$ cat src/rtl/top_k_tracker.sv
// Streaming top-K tracker: keeps the K largest samples in descending order
// (slot 0 = largest) with dedup, sync clear, rank readout and eviction report.
module top_k_tracker #(
    parameter int DATA_WIDTH = 32,
    parameter int K          = 4,
    parameter int IDX_W      = (K > 1) ? $clog2(K) : 1,
    parameter int CNT_W      = $clog2(K + 1)
) (
    input  logic                  clk,
    input  logic                  resetn,
    input  logic                  clear,
    input  logic                  din_valid,
    input  logic [DATA_WIDTH-1:0] din,
    input  logic                  dedup,
    input  logic [IDX_W-1:0]      rd_idx,
    output logic [DATA_WIDTH-1:0] dout,
    output logic                  dout_valid,
    output logic [CNT_W-1:0]      count,
    output logic                  evict_valid,
    output logic [DATA_WIDTH-1:0] evict_data
);

    logic [K-1:0][DATA_WIDTH-1:0] val_q, val_d, val_up;
    logic [K-1:0]                 vld_q, vld_d, vld_up;
    logic [K-1:0]                 ge, eq, ge_prev;
    logic [CNT_W-1:0]             count_q;
    logic                         dup_hit, insert;

    // Parallel compare; valid slots are a sorted prefix so ge is a thermometer code.
    for (genvar i = 0; i < K; i++) begin : g_cmp
        assign ge[i] = vld_q[i] && (val_q[i] >= din);
        assign eq[i] = vld_q[i] && (val_q[i] == din);
    end

    assign ge_prev = {ge[K-2:0], 1'b1};
    assign val_up  = {val_q[K-2:0], {DATA_WIDTH{1'b0}}};
    assign vld_up  = {vld_q[K-2:0], 1'b0};
    assign dup_hit = dedup && (|eq);
    assign insert  = din_valid && !clear && !dup_hit && !ge[K-1];

    // Slot i keeps its value if it ranks above din, takes din at the insertion
    // point, otherwise takes its upper neighbour.
    always_comb begin
        val_d = val_q;
        vld_d = vld_q;
        if (clear) begin
            val_d = '0;
            vld_d = '0;
        end else if (insert) begin
            for (int i = 0; i < K; i++) begin
                if (!ge[i]) begin
                    if (ge_prev[i]) begin
                        val_d[i] = din;
                        vld_d[i] = 1'b1;
                    end else begin
                        val_d[i] = val_up[i];
                        vld_d[i] = vld_up[i];
                    end
                end
            end
        end
    end

    always_ff @(posedge clk or negedge resetn) begin
        if (!resetn) begin
            val_q       <= '0;
            vld_q       <= '0;
            count_q     <= '0;
            evict_valid <= 1'b0;
            evict_data  <= '0;
        end else begin
            val_q       <= val_d;
            vld_q       <= vld_d;
            evict_valid <= insert && vld_q[K-1];
            if (insert && vld_q[K-1])
                evict_data <= val_q[K-1];
            if (clear)
                count_q <= '0;
            else if (insert && (count_q != CNT_W'(K)))
                count_q <= count_q + CNT_W'(1);
        end
    end

    assign count = count_q;

    // rd_idx values at or beyond K match no slot and read as empty.
    always_comb begin
        dout       = '0;
        dout_valid = 1'b0;
        for (int i = 0; i < K; i++) begin
            if (rd_idx == IDX_W'(i)) begin
                dout       = val_q[i] & {DATA_WIDTH{vld_q[i]}};
                dout_valid = vld_q[i];
            end
        end
    end

endmodule

$ cat config.mk
export PLATFORM = asap7
export DESIGN_NAME = top_k_tracker
export DESIGN_NICKNAME = d
export VERILOG_FILES = /design/src/rtl/top_k_tracker.sv
export SDC_FILE = /design/constraint.sdc
export NUM_CORES = 1
export LEC_CHECK = 0
export BUFFER_PORTS_ARGS = -buffer_cell BUFx2_ASAP7_75t_R
export CORE_UTILIZATION = 55
export CORNER = WC
export DETAILED_ROUTE_END_ITERATION = 16
export GPL_TIMING_DRIVEN = 0
export HOLD_SLACK_MARGIN = 10.0
export PLACE_DENSITY = 0.8
export SLEW_MARGIN = 5
export SYNTH_ARGS = -nofsm -noshare
export SYNTH_HDL_FRONTEND = slang
export SYNTH_SLANG_ARGS = --single-unit
$ cat constraint.sdc
# times in ps, capacitances in fF
create_clock -name clk -period 734 [get_ports clk]
set_input_delay 146.8 -clock clk [delete_from_list [all_inputs] [get_ports clk]]
set_output_delay 146.8 -clock clk [all_outputs]
set_load 1 [all_outputs]
# Word-level counts from Yosys, hierarchy flattened
# Index checks and enable logic that the tools add are counted.
[op_classes]
mux = 28
n_eq_ne = 12
reduce_logical = 25
n_lt_le_gt_ge = 4
n_addsub = 1
bitwise = 4
[op_table]
columns = ["op", "count"]
rows = [
  ["$mux W32", 11],
  ["$mux W128", 2],
  ["$and A32 B32 Y32", 4],
  ["$eq A32 B32 Y1", 4],
  ["$ge A32 B32 Y1", 4],
  ["$logic_and A1 B1 Y1", 14],
  ["$mux W1", 11],
  ["$mux W4", 2],
  ["$ne A2 B2 Y1 const B", 4],
  ["$reduce_and A2 Y1", 4],
  ["$mux W3", 2],
  ["$eq A2 B2 Y1 const B", 2],
  ["$reduce_bool A2 Y1", 2],
  ["$reduce_or A4 Y1", 1],
  ["$add A3 B1 Y3 const B", 1],
  ["$logic_not A1 Y1", 3],
  ["$ne A3 B3 Y1 const B", 1],
  ["$eq A2 B1 Y1 const B", 1],
  ["$logic_not A2 Y1", 1],
]
[word_totals]
input_bits = 39
out_inout_bits = 69
register_bits = 168
wordCells = 85

# Longest topological paths before layout
# Gate-level depths: netlist of run 1.
[depth]
word_depth = 10
ltp_mapped = 13
mapped_depth_nobuf = 9

# Worst setup path before layout of run 1
# OpenSTA, ideal clock, no wires.
[synth_path]
kind = "input to register"
from = "in din[15]"
to = "reg val_q[67] (netlist bit)"
setup_ps = 40.2
t_arrival_ps = 661.5
slack_ps = 32.3
n_path_buf = 4
stages = 12
required_time_ps = 693.8
cell_sequence = "BUFx6f XNOR2x1 OR5x1 OR5x1 OA211x2 OR5x1 AO21x1 BUFx3 AND2x4 BUFx6f BUFx12f AOI221x1"
[synth_via]
elab_chain_cells = 9
word_cells_on_any_way = 27
classes_between = "3 x order compare; 5 x eq/ne; 4 x mux; 15 x reduce/logical"
[synth_rtl]
columns = ["element", "line_no", "source"]
rows = [
  ["start, declared", "13", "input logic [DATA_WIDTH-1:0] din,"],
  ["branches (longest 9 deep; another with $ge A32 B32 Y1)", "--", ""],
  ["end signal, assigned", "72", "val_q <= val_d;"],
  ["end, declared", "23", "logic [K-1:0][DATA_WIDTH-1:0] val_q, val_d, val_up;"],
]
# Several ways; the timed one is not identified. The select of a mux whose other input is x is not followed.
# A chain may end at the register's enable or synchronous reset.

# Final worst setup path of run 1
[layout_path]
from = "reg val_q[126] (netlist bit)"
to = "reg val_q[77] (netlist bit)"
[layout_via]
elab_chain_cells = 9
word_cells_on_any_way = 12
classes_between = "1 x order compare; 1 x eq/ne; 10 x reduce/logical"
[layout_rtl]
columns = ["element", "line_no", "source"]
rows = [
  ["branches (longest 6 deep; another with $ge A32 B32 Y1)", "--", ""],
  ["$logic_and A1 B1 Y1 *", "39", "assign insert = din_valid && !clear && !dup_hit && !ge[K-1];"],
  ["$reduce_bool A2 Y1 (no source line) *", "--", ""],
  ["$reduce_and A2 Y1 (no source line) *", "--", ""],
]
# Mark *: on every way between the ends.

==> reports/results.ini, run 1 <==
[outcome]
outcome = finished, violations left
violations = negative setup slack

[clock_network]
clk_path_buf_depth = 2
htree_levels = 4
root_buffer = BUFx4
insertion_delay_ps = 135
cts_buffers = 17
cts_tree = built
cts.reportedPaths.clkPinSlew_ps = 27
clock-sinks = 168

[critical_path]
path_delay_family = simple AND/OR/NAND/NOR gates
startpoint_type = flop
critical_path_class = flop to flop
worstPathRequired_ps = 829
r2r_slack_ps = -6
r2r_cells = 10
slowest_delay_ps = 124
crit_top_cell = OR5x1
reg2reg_from = val_q[126]
slowest_stage = DFFASRHQNx1
reg2reg_to = val_q[77]
cp_max_fo = 10
crit_path_end_kind = flop
cp_num_buf_inv = 3
cp_cell_sequence = XNOR2x2, OR5x1, OR5x1, OR5x1, AO21x1, BUFx3, AND2x4, BUFx6f, BUFx12f, AOI221x1
arrival_ps = 835

[route]
drtPass1Iterations = 4
vias = 18300
postRouteAntennaNets = 0
drc_errors = 0
drt-wirelength-per-cell_um = 3.14
viasPerCell = 8.98
drt_iter0_markers = 488
postRouteWirelength_um = 6410

[power_and_ir_drop]
p_seq_share_pct = 35.0
p_clk_share_pct = 25.7
swShare_pct = 38.4
vdd_drop_max_mv = 1.36
powerDensity_nw_per_um2 = 2860
intPower_mw = 0.417
leakage_nw = 2580
p_switching_mw = 0.262
p_total_mw = 0.681
p_comb_share_pct = 39.3

[floorplan]
rows = 72
die_w_um = 21.6
die_h_um = 21.6
core_area_um2 = 380
pin_count = 108
die_area_um2 = 466
start_util_pct = 55.5

[yosys]
yosys.area.top_type = DFFASRHQNx1
syn-cell-area_um2 = 211
ys.flop_type = DFFASRHQNx1
synth_top_area_share_pct = 30.2
synth.avg_cell_area_um2 = 0.134
synthTopCellsByArea = DFFASRHQNx1 (30%), OA211x2 (7.5%), AO21x1 (6.4%)
ys_seq_area_share_pct = 30.2
ys_seq_elements = 168
postSynthCellCount = 1569
async_reset_ff_share_pct = 100
synthDistinctLibCells = 45
ys_warn_count = 1

[worst_hold_path]
hp-class = input pin to asynchronous set/reset pin

[grt]
grt_pass1_wl_um = 9220
gr-usage-all-layers_pct = 16.4
grt_pass1_vias = 15700
grt_max_degree = 51
overflow = 0

[sta]
drv_slew = 0
min_period_ps = 740
layout_setup_ws_ps = -6.05
maxSlewHeadroom_pct = 60.3
setup_violations = 16
rsz0062_at_grt = yes
tightest_slew_ps = 127
final.period_utilization_pct = 101
hold_viol_final = 0
fmax_ghz = 1.35
finClkSkew_ps = 9.73
setup-tns-final_ps = -29.8

[place]
dp_hpwl_um = 4730
port_buffers = 104
gp_congestion = 0.653
dp.cells = 1987
place_area_um2 = 231

[final_layout]
fin_util_pct = 62.6
layout-area-overhead-vs-synth_pct = 12.8
drive_above_1_share_pct = 41.4
n_antenna_cell = 0
final-instance-count-excl-fill = 2041
nNetsFinal = 1923
fin_area_um2 = 238

[job]
timing.max_cap.violations = 0

## metal layers
| layer | GRT usage [%] | routed length, um | vias to the layer above |
|---|---|---|---|
| M1 | - | - | 6157 |
| M2 | 36.4 | 1890 | 9967 |
| M3 | 33.5 | 3150 | 1971 |
| M4 | 6.17 | 1130 | 229 |
| M5 | 4.26 | 231 | 9 |
| M6 | 0 | 8 | 0 |
| M7 | 0 | 0 | - |
## layout make-up
| type | instances | area [um^2] |
|---|---|---|
| buffer | 194 | 15.8 |
| tie | 168 | 7.35 |
| clock inverter | 14 | 1.22 |
| multi-input combinational | 1025 | 124 |
| fill | 2040 | 142 |
| tap | 144 | 4.20 |
| timing repair buffer | 129 | 10.6 |
| sequential | 168 | 63.7 |
| inverter | 181 | 7.96 |
| clock buffer | 18 | 3.54 |
## flip-flops by register name, indices dropped and copies added (netlist names)
signal,flops
val_q,128
evict_data,32
vld_q,4
count,3
evict_valid,1
## power by group through the flow
stage	registers, mW	logic [mW]	clock network [mW]
final	0.239	0.268	0.175
after global routing	0.241	0.277	0.183
after CTS	0.239	0.262	0.175
after detailed placement	0.244	0.257	0
after global placement	0.244	0.253	0
after floorplan	0.236	0.196	0
## per-stage QoR
step | worst slack, ps | hold WS [ps]
2_1_floorplan | 32.3 | 81.1
3_3_place_gp | -80.7 | 84.1
3_5_place_dp | -85.2 | 84.7
4_1_cts | 0.0684 | 14.0
5_1_grt | -3.67 | 30.6
6_report | -6.05 | 36.9
## worst max path at each step
| stage | startpoint | end | slack [ps] | depth (start not counted) |
|---|---|---|---|---|
| floorplan | din[15] | val_q[67] | 32 | 12 |
| global placement | din[23] | val_q[91] | -81 | 12 |
| detailed placement | din[23] | val_q[90] | -85 | 12 |
| CTS | val_q[31] | val_q[2] | 0.07 | 10 |
| global route | val_q[108] | val_q[77] | -4 | 11 |
| finish | val_q[126] | val_q[77] | -6 | 10 |
## cells by family after synthesis
| logic type | share of synthesized area [%] |
|---|---|
| compound gates | 36.8 |
| buf+inv | 11.2 |
| simple gates | 13.9 |
| flops | 30.2 |
| xor+xnor | 6.22 |
| fa+ha+maj | 1.74 |
| other cells | 0.0207 |
## layout by cell type, fill, tap and decap left out, types with 4 or more instances in the layout
| cell | instances |
|---|---|
| BUFx2 | 261 |
| INVx1 | 179 |
| DFFASRHQNx1 | 168 |
| TIEHIx1 | 168 |
| AO21x1 | 154 |
| OA211x2 | 136 |
| NOR2x1 | 78 |
| AND2x2 | 70 |
| XNOR2x2 | 69 |
| BUFx3 | 47 |
| OR4x1 | 40 |
| AO221x1 | 37 |
| AO22x1 | 34 |
| AO32x1 | 34 |
| AOI21x1 | 33 |
| OA31x2 | 33 |
| AOI221x1 | 31 |
| OR2x2 | 30 |
| AOI211x1 | 30 |
| AND4x1 | 29 |
| MAJx2 | 28 |
| OA22x2 | 24 |
| OR3x1 | 23 |
| OA21x2 | 22 |
| OR5x1 | 21 |
| BUFx10 | 16 |
| OAI22x1 | 14 |
| OAI21x1 | 10 |
| XNOR2x1 | 8 |
| INVx3 | 8 |
| AND3x1 | 7 |
| BUFx6f | 6 |
| NAND2x1 | 6 |
| XOR2x2 | 4 |
| AO211x2 | 4 |
## synthesized netlist by cell type, drive strengths merged, types with 33 or more instances
| cell | count |
|---|---|
| BUF | 194 |
| AOI21 | 33 |
| OA211 | 136 |
| NOR2 | 78 |
| AO22 | 34 |
| AO32 | 34 |
| OA31 | 33 |
| AO221 | 37 |
| OR4 | 40 |
| INV | 181 |
| AO21 | 154 |
| XNOR2 | 77 |
| AND2 | 71 |
| DFFASRHQN | 168 |
## repair_timing
| item | CTS | global route |
|---|---|---|
| pin swaps | 1 | 1 |
| hold buffers | 0 | 1 |
| setup endpoints to repair | 163 | 125 |
| cloned | 0 | 0 |
| hold endpoints to repair | 0 | 6 |
| setup buffers | 10 | 11 |
| resized for setup | 6 | 6 |
(Power assumes the default switching activity.)
==> run 2: changes to the inputs <==
- ABC_AREA: default -> 1
==> reports/results.ini, run 2 <==
[route]
drc_errors = 0  ; unchanged
route.m4.wl_um = 880  ; -22%
wl_m3_um = 2990  ; -5.2%
drt-wirelength-per-cell_um = 2.62  ; -17%
vias = 18000  ; -1.8%
wl_m2_um = 2000  ; +6.1%
viasPerCell = 7.81  ; -13%
drtPass1Iterations = 4  ; unchanged
postRouteAntennaNets = 0  ; unchanged
drt_iter0_markers = 351  ; -28%
postRouteWirelength_um = 6030  ; -5.9%

[final_layout]
nNetsFinal = 2180  ; +13%
register_area_um2 = 63.7  ; unchanged
layout_common_cells = NAND2x1 (336), OAI21x1 (299), INVx1 (241)
drive_above_1_share_pct = 21.0  ; -20 points
largest_register = val_q
fin_util_pct = 62.2  ; -0.45 points
largest_reg_flops = 128  ; unchanged
n_fill_cell = 2223  ; +9.0%
layout-area-overhead-vs-synth_pct = 10.8
multi_input_area_um2 = 147  ; +19%
n_antenna_cell = 0  ; unchanged
fin_area_um2 = 258  ; +8.6%
reg_top3 = val_q: 128 flops, evict_data: 32 flops, vld_q: 4 flops
final_common_cell = NAND2x1

[yosys]
syn-cell-area_um2 = 233  ; +11%
synthTopCellsByArea = DFFASRHQNx1 (27%), OAI21x1 (15%), NAND2x1 (13%)
ys_seq_elements = 168  ; unchanged
postSynthCellCount = 1860  ; +19%
yosys.area.top_type = DFFASRHQNx1
synthDistinctLibCells = 32  ; -29%
synth.avg_cell_area_um2 = 0.125  ; -6.8%
async_reset_ff_share_pct = 100  ; unchanged
synth.most_common_cell = NAND2x1
synth.top_cells.by_count = NAND2x1 (336), OAI21x1 (299), INVx1 (244)
ys.flop_type = DFFASRHQNx1
ys_seq_area_share_pct = 27.3  ; -2.9 points
synth_top_area_share_pct = 27.3  ; -2.9 points
ys_warn_count = 1  ; unchanged

[floorplan]
die_w_um = 22.6  ; +4.7%
rows = 75  ; +4.2%
start_util_pct = 56.1  ; +0.60 points
core_area_um2 = 416  ; +9.3%
pin_count = 108  ; unchanged
die_h_um = 22.6  ; +4.7%
die_area_um2 = 510  ; +9.5%

[grt]
grt_max_degree = 66  ; +29%
grt_pass1_vias = 16100  ; +2.6%
grt_pass1_wl_um = 8980  ; -2.6%
gr-usage-all-layers_pct = 14.3  ; -2.1 points
overflow = 0  ; unchanged

[critical_path]
slowest_delay_ps = 87  ; -37 ps
cp_cell_sequence = BUFx2, INVx2, AND3x1, BUFx2, AO221x1, BUFx2
startpoint_type = flop
slowest_stage = DFFASRHQNx1
arrival_ps = 572  ; -263 ps
worstPathRequired_ps = 587  ; -242 ps
crit_top_cell = BUFx2
crit_path_end_kind = output port
cp_max_fo = 10  ; unchanged
critical_path_class = flop to output port

[power_and_ir_drop]
powerDensity_nw_per_um2 = 2330  ; -19%
vdd_drop_max_mv = 1.43  ; +5.7%
leakage_nw = 2600  ; +0.85%

[sta]
fmax_ghz = 1.39  ; +2.9%
setup-tns-final_ps = 0  ; +29.8 ps
min_period_ps = 719  ; -21.0 ps
maxSlewHeadroom_pct = 57.8  ; -2.5 points
hold_viol_final = 0  ; unchanged
setup_violations = 0  ; -16
tightest_slew_ps = 135  ; +8.13 ps
rsz0062_at_grt = no
final.period_utilization_pct = 98.0  ; -2.9 points
finClkSkew_ps = 10.8  ; +1.05 ps
drv_slew = 0  ; unchanged

[clock_network]
root_buffer = BUFx4
ctsHoldBuffers = 0  ; unchanged
insertion_delay_ps = 135  ; about the same
cts_buffers = 17  ; unchanged
clock-sinks = 168  ; unchanged
clk_path_buf_depth = 2  ; unchanged
cts.reportedPaths.clkPinSlew_ps = 29  ; +3 ps
htree_levels = 4  ; unchanged
cts_tree = built

[place]
port_buffers = 91  ; -13%
gp_congestion = 0.618  ; -5.4%
dp_hpwl_um = 4540  ; -3.9%
place_area_um2 = 253  ; +9.3%

[outcome]
outcome = completed

[job]
timing.max_cap.violations = 0  ; unchanged

[worst_hold_path]
hp-class = input pin to asynchronous set/reset pin

[run 2: logic make-up after synthesis]
kind of cell               synth area share [%]
AOI/OAI and AO/OA                          26.1
xor gates and xnor gates                   5.71
adders and majority gates                  2.14
buffers and inverters                      9.48
DFF                                        27.3
other                                    0.0188
and+or+nand+nor                            29.2
[run 2: per-layer routing]
layer / vias to the layer above / track usage (%) / part of all wire, %
M1: 6391 / - / -
M2: 9984 / 32.9 / 33
M3: 1463 / 29.3 / 49
M4: 163 / 4.44 / 15
M5: 2 / 3.19 / 2.7
M6: 0 / 0 / 0.017
M7: - / 0 / 0
[run 2: final timing paths]
kind,start,to,slack [ps],cells after the start
setup / recovery,vld_q[0],dout[23],15,6
hold / removal,resetn,evict_data[1],43,2
setup reg to reg,val_q[31],val_q[91],15,14
hold reg to reg,val_q[124],evict_data[28],81,1
max in group asynchronous,resetn,val_q[114],557,3
min in group clk,din[30],val_q[126],53,3
[run 2: final cells by class]
type,instances,area share [%]
clock inverter,8,0.271
tap,150,1.69
inverter,252,4.34
multi-input combinational,1303,57.0
tie,168,2.85
timing repair buffer,95,3.14
clock buffer,24,1.77
sequential,168,24.7
buffer,136,4.24
[run 2: where the power goes]
part / internal, mW / switching, mW
Combinational: 0.0820 / 0.155
Sequential: 0.156 / 0.0153
Clock: 0.105 / 0.0863
[run 2: critical path, delay by kind of cell, from the launching register on]
family                 cells  cell delay (ps)
DFF                        1               87
buffers and inverters      4              212
and+or+nand+nor            1               77
AOI/OAI and AO/OA          1               57
[run 2: what timing repair did]
action	in CTS	in global routing
setup buffers	0	1
gates resized for setup	2	5
endpoints found under the setup margin	30	35
[run 2: through the flow]
step	hold slack, ps	power (mW)	cells	setup slack [ps]
6_report	43.0	0.602	2304	15.0
5_1_grt	34.8	0.618	2304	2.82
4_1_cts	41.8	0.599	2303	1.59
3_5_place_dp	82.4	0.410	2271	-64.5
3_3_place_gp	81.7	0.405	2268	-62.2
2_1_floorplan	78.9	0.367	2027	54.4
==> run 3: changes to the inputs <==
- clock period: 734 -> 680 ps (I/O delays scaled with it)
==> reports/results.ini, run 3 (synthesis gave the netlist of run 2 again) <==
[outcome]
outcome = completed

[final_layout]
drive_above_1_share_pct = 22.0  ; +0.93 points
largest_reg_flops = 128  ; unchanged
nNetsFinal = 2194  ; +0.64%
n_antenna_cell = 0  ; unchanged
fin_area_um2 = 260  ; +0.82%
final_common_cell = NAND2x1
fin_util_pct = 62.7  ; +0.51 points
reg_top3 = val_q: 128 flops, evict_data: 32 flops, vld_q: 4 flops
layout_common_cells = NAND2x1 (333), OAI21x1 (299), INVx1 (237)
final-instance-count-excl-fill = 2318  ; +0.61%
largest_register = val_q
layout-area-overhead-vs-synth_pct = 11.8

[place]
port_buffers = 91  ; unchanged
place_area_um2 = 253  ; unchanged
gp_congestion = 0.618  ; unchanged
pre_cts_ws_ps = -108  ; -43.2 ps
dp_hpwl_um = 4540  ; unchanged
dp.cells = 2271  ; unchanged

[critical_path]
critical_path_class = flop to flop
cp_max_fo = 10  ; unchanged
startpoint_type = flop
worstPathRequired_ps = 779  ; +192 ps
crit_path_end_kind = flop
arrival_ps = 772  ; +200 ps

[route]
drt-wirelength-per-cell_um = 2.61  ; -0.16%
wl_m3_um = 2990  ; about the same
drtPass1Iterations = 4  ; unchanged
viasPerCell = 7.80  ; -0.17%
route.m4.wl_um = 891  ; +1.3%
wl_m2_um = 2010  ; +0.40%
vias = 18100  ; +0.44%
postRouteWirelength_um = 6060  ; +0.45%
drt_iter0_markers = 310  ; -12%
drc_errors = 0  ; unchanged
postRouteAntennaNets = 0  ; unchanged

[sta]
final.period_utilization_pct = 98.9
hold_viol_final = 0  ; unchanged
drv_slew = 0  ; unchanged
maxSlewHeadroom_pct = 59.2  ; +1.5 points
fmax_ghz = 1.49
layout_setup_ws_ps = 7.60  ; -7.40 ps
min_period_ps = 672
tightest_slew_ps = 130  ; -4.64 ps
finClkSkew_ps = 9.90  ; -0.883 ps
rsz0062_at_grt = yes
setup_violations = 0  ; unchanged

[clock_network]
htree_levels = 4  ; unchanged
cts_tree = built
root_buffer = BUFx4
clk_path_buf_depth = 2  ; unchanged
ctsHoldBuffers = 0  ; unchanged
insertion_delay_ps = 134  ; about the same
cts_buffers = 17  ; unchanged
cts.reportedPaths.clkPinSlew_ps = 26  ; -3 ps
clock-sinks = 168  ; unchanged

[grt]
grt_max_degree = 66  ; unchanged
grt_pass1_vias = 16100  ; +0.19%
gr-usage-all-layers_pct = 14.3  ; +0.024 points
overflow = 0  ; unchanged
grt_pass1_wl_um = 8990  ; +0.16%

[power_and_ir_drop]
p_total_mw = 0.652  ; +8.3%
p_switching_mw = 0.277  ; +8.1%
leakage_nw = 2650  ; +2.0%
swShare_pct = 42.5  ; -0.11 points
vdd_drop_max_mv = 1.56  ; +9.2%
intPower_mw = 0.372  ; +8.6%
powerDensity_nw_per_um2 = 2500  ; +7.5%
p_clk_share_pct = 31.5  ; -0.3 points
p_comb_share_pct = 40.1  ; +0.3 points
p_seq_share_pct = 28.3  ; -0.2 points

[floorplan]
rows = 75  ; unchanged
die_w_um = 22.6  ; unchanged
start_util_pct = 56.1  ; unchanged
core_area_um2 = 416  ; unchanged
pin_count = 108  ; unchanged
die_h_um = 22.6  ; unchanged
die_area_um2 = 510  ; unchanged

[worst_hold_path]
hp-class = input pin to asynchronous set/reset pin

[job]
timing.max_cap.violations = 0  ; unchanged

-- run 3: changes by cell type in the layout (fill, tap and decap cells not counted), sizes merged --
cell / previous run / this run
BUF: 255 / 269
-- run 3: worst paths after layout --
kind | start | endpoint | slack (ps) | cells past startpoint
min reg2reg | val_q[124] | evict_data[28] | 81 | 1
max in group asynchronous | resetn | val_q[83] | 520 | 3
max | val_q[60] | val_q[2] | 8 | 15
max reg2reg | val_q[60] | val_q[2] | 8 | 15
min in group clk | din[30] | val_q[126] | 43 | 3
min | resetn | evict_data[1] | 35 | 2
-- run 3: critical path, cell delays in order, from the launching register on --
cell	delay [ps]
DFFASRHQNx1	101
INVx1	53
OAI21x1	26
NOR2x1	28
NAND2x2	21
NOR2x1	39
INVx1	33
NOR2x1	32
NAND2x1	22
NAND3x1	26
AOI21x1	24
AOI21x1	28
BUFx2	65
BUFx2	81
OAI21x1	29
NAND2x1	25
-- run 3: what timing repair did --
action,in CTS,in global routing
resized for setup,15,32
setup buffers,4,10
pin swaps,0,3
hold endpoints to repair,0,0
gates cloned,0,1
endpoints found under the setup margin,116,172
-- run 3: power by group through the flow --
stage / Clock [mW] / Sequential (mW) / Combinational (mW)
4_1_cts: 0.206 / 0.185 / 0.256
6_report: 0.206 / 0.185 / 0.262
2_1_floorplan: 0 / 0.186 / 0.209
3_3_place_gp: 0 / 0.188 / 0.249
5_1_grt: 0.214 / 0.186 / 0.271
3_5_place_dp: 0 / 0.188 / 0.254
-- run 3: area by class of cell --
| type | count | area (um^2) |
|---|---|---|
| inverter | 252 | 11.3 |
| buffer | 136 | 11.6 |
| clock buffer | 24 | 4.58 |
| clock inverter | 8 | 0.700 |
| timing repair buffer | 109 | 9.21 |
| sequential | 168 | 63.7 |
| tie | 168 | 7.35 |
| fill | 2214 | 155 |
| multi-input combinational | 1303 | 148 |
| tap | 150 | 4.37 |
-- run 3: metrics by stage --
stage | hold WS (ps) | setup TNS (ps)
4_1_cts | 31.0 | 0
2_1_floorplan | 78.9 | 0
3_3_place_gp | 81.7 | -14661
6_report | 34.8 | 0
5_1_grt | 25.2 | -143
3_5_place_dp | 82.4 | -13577
-- run 3: layer usage --
metal / GRT usage (%) / up-vias
M3: 29.3 / 1482
M1: - / 6418
M2: 33.0 / 10000
M7: 0 / -
M5: 3.19 / 2
M6: 0 / 0
M4: 4.44 / 161
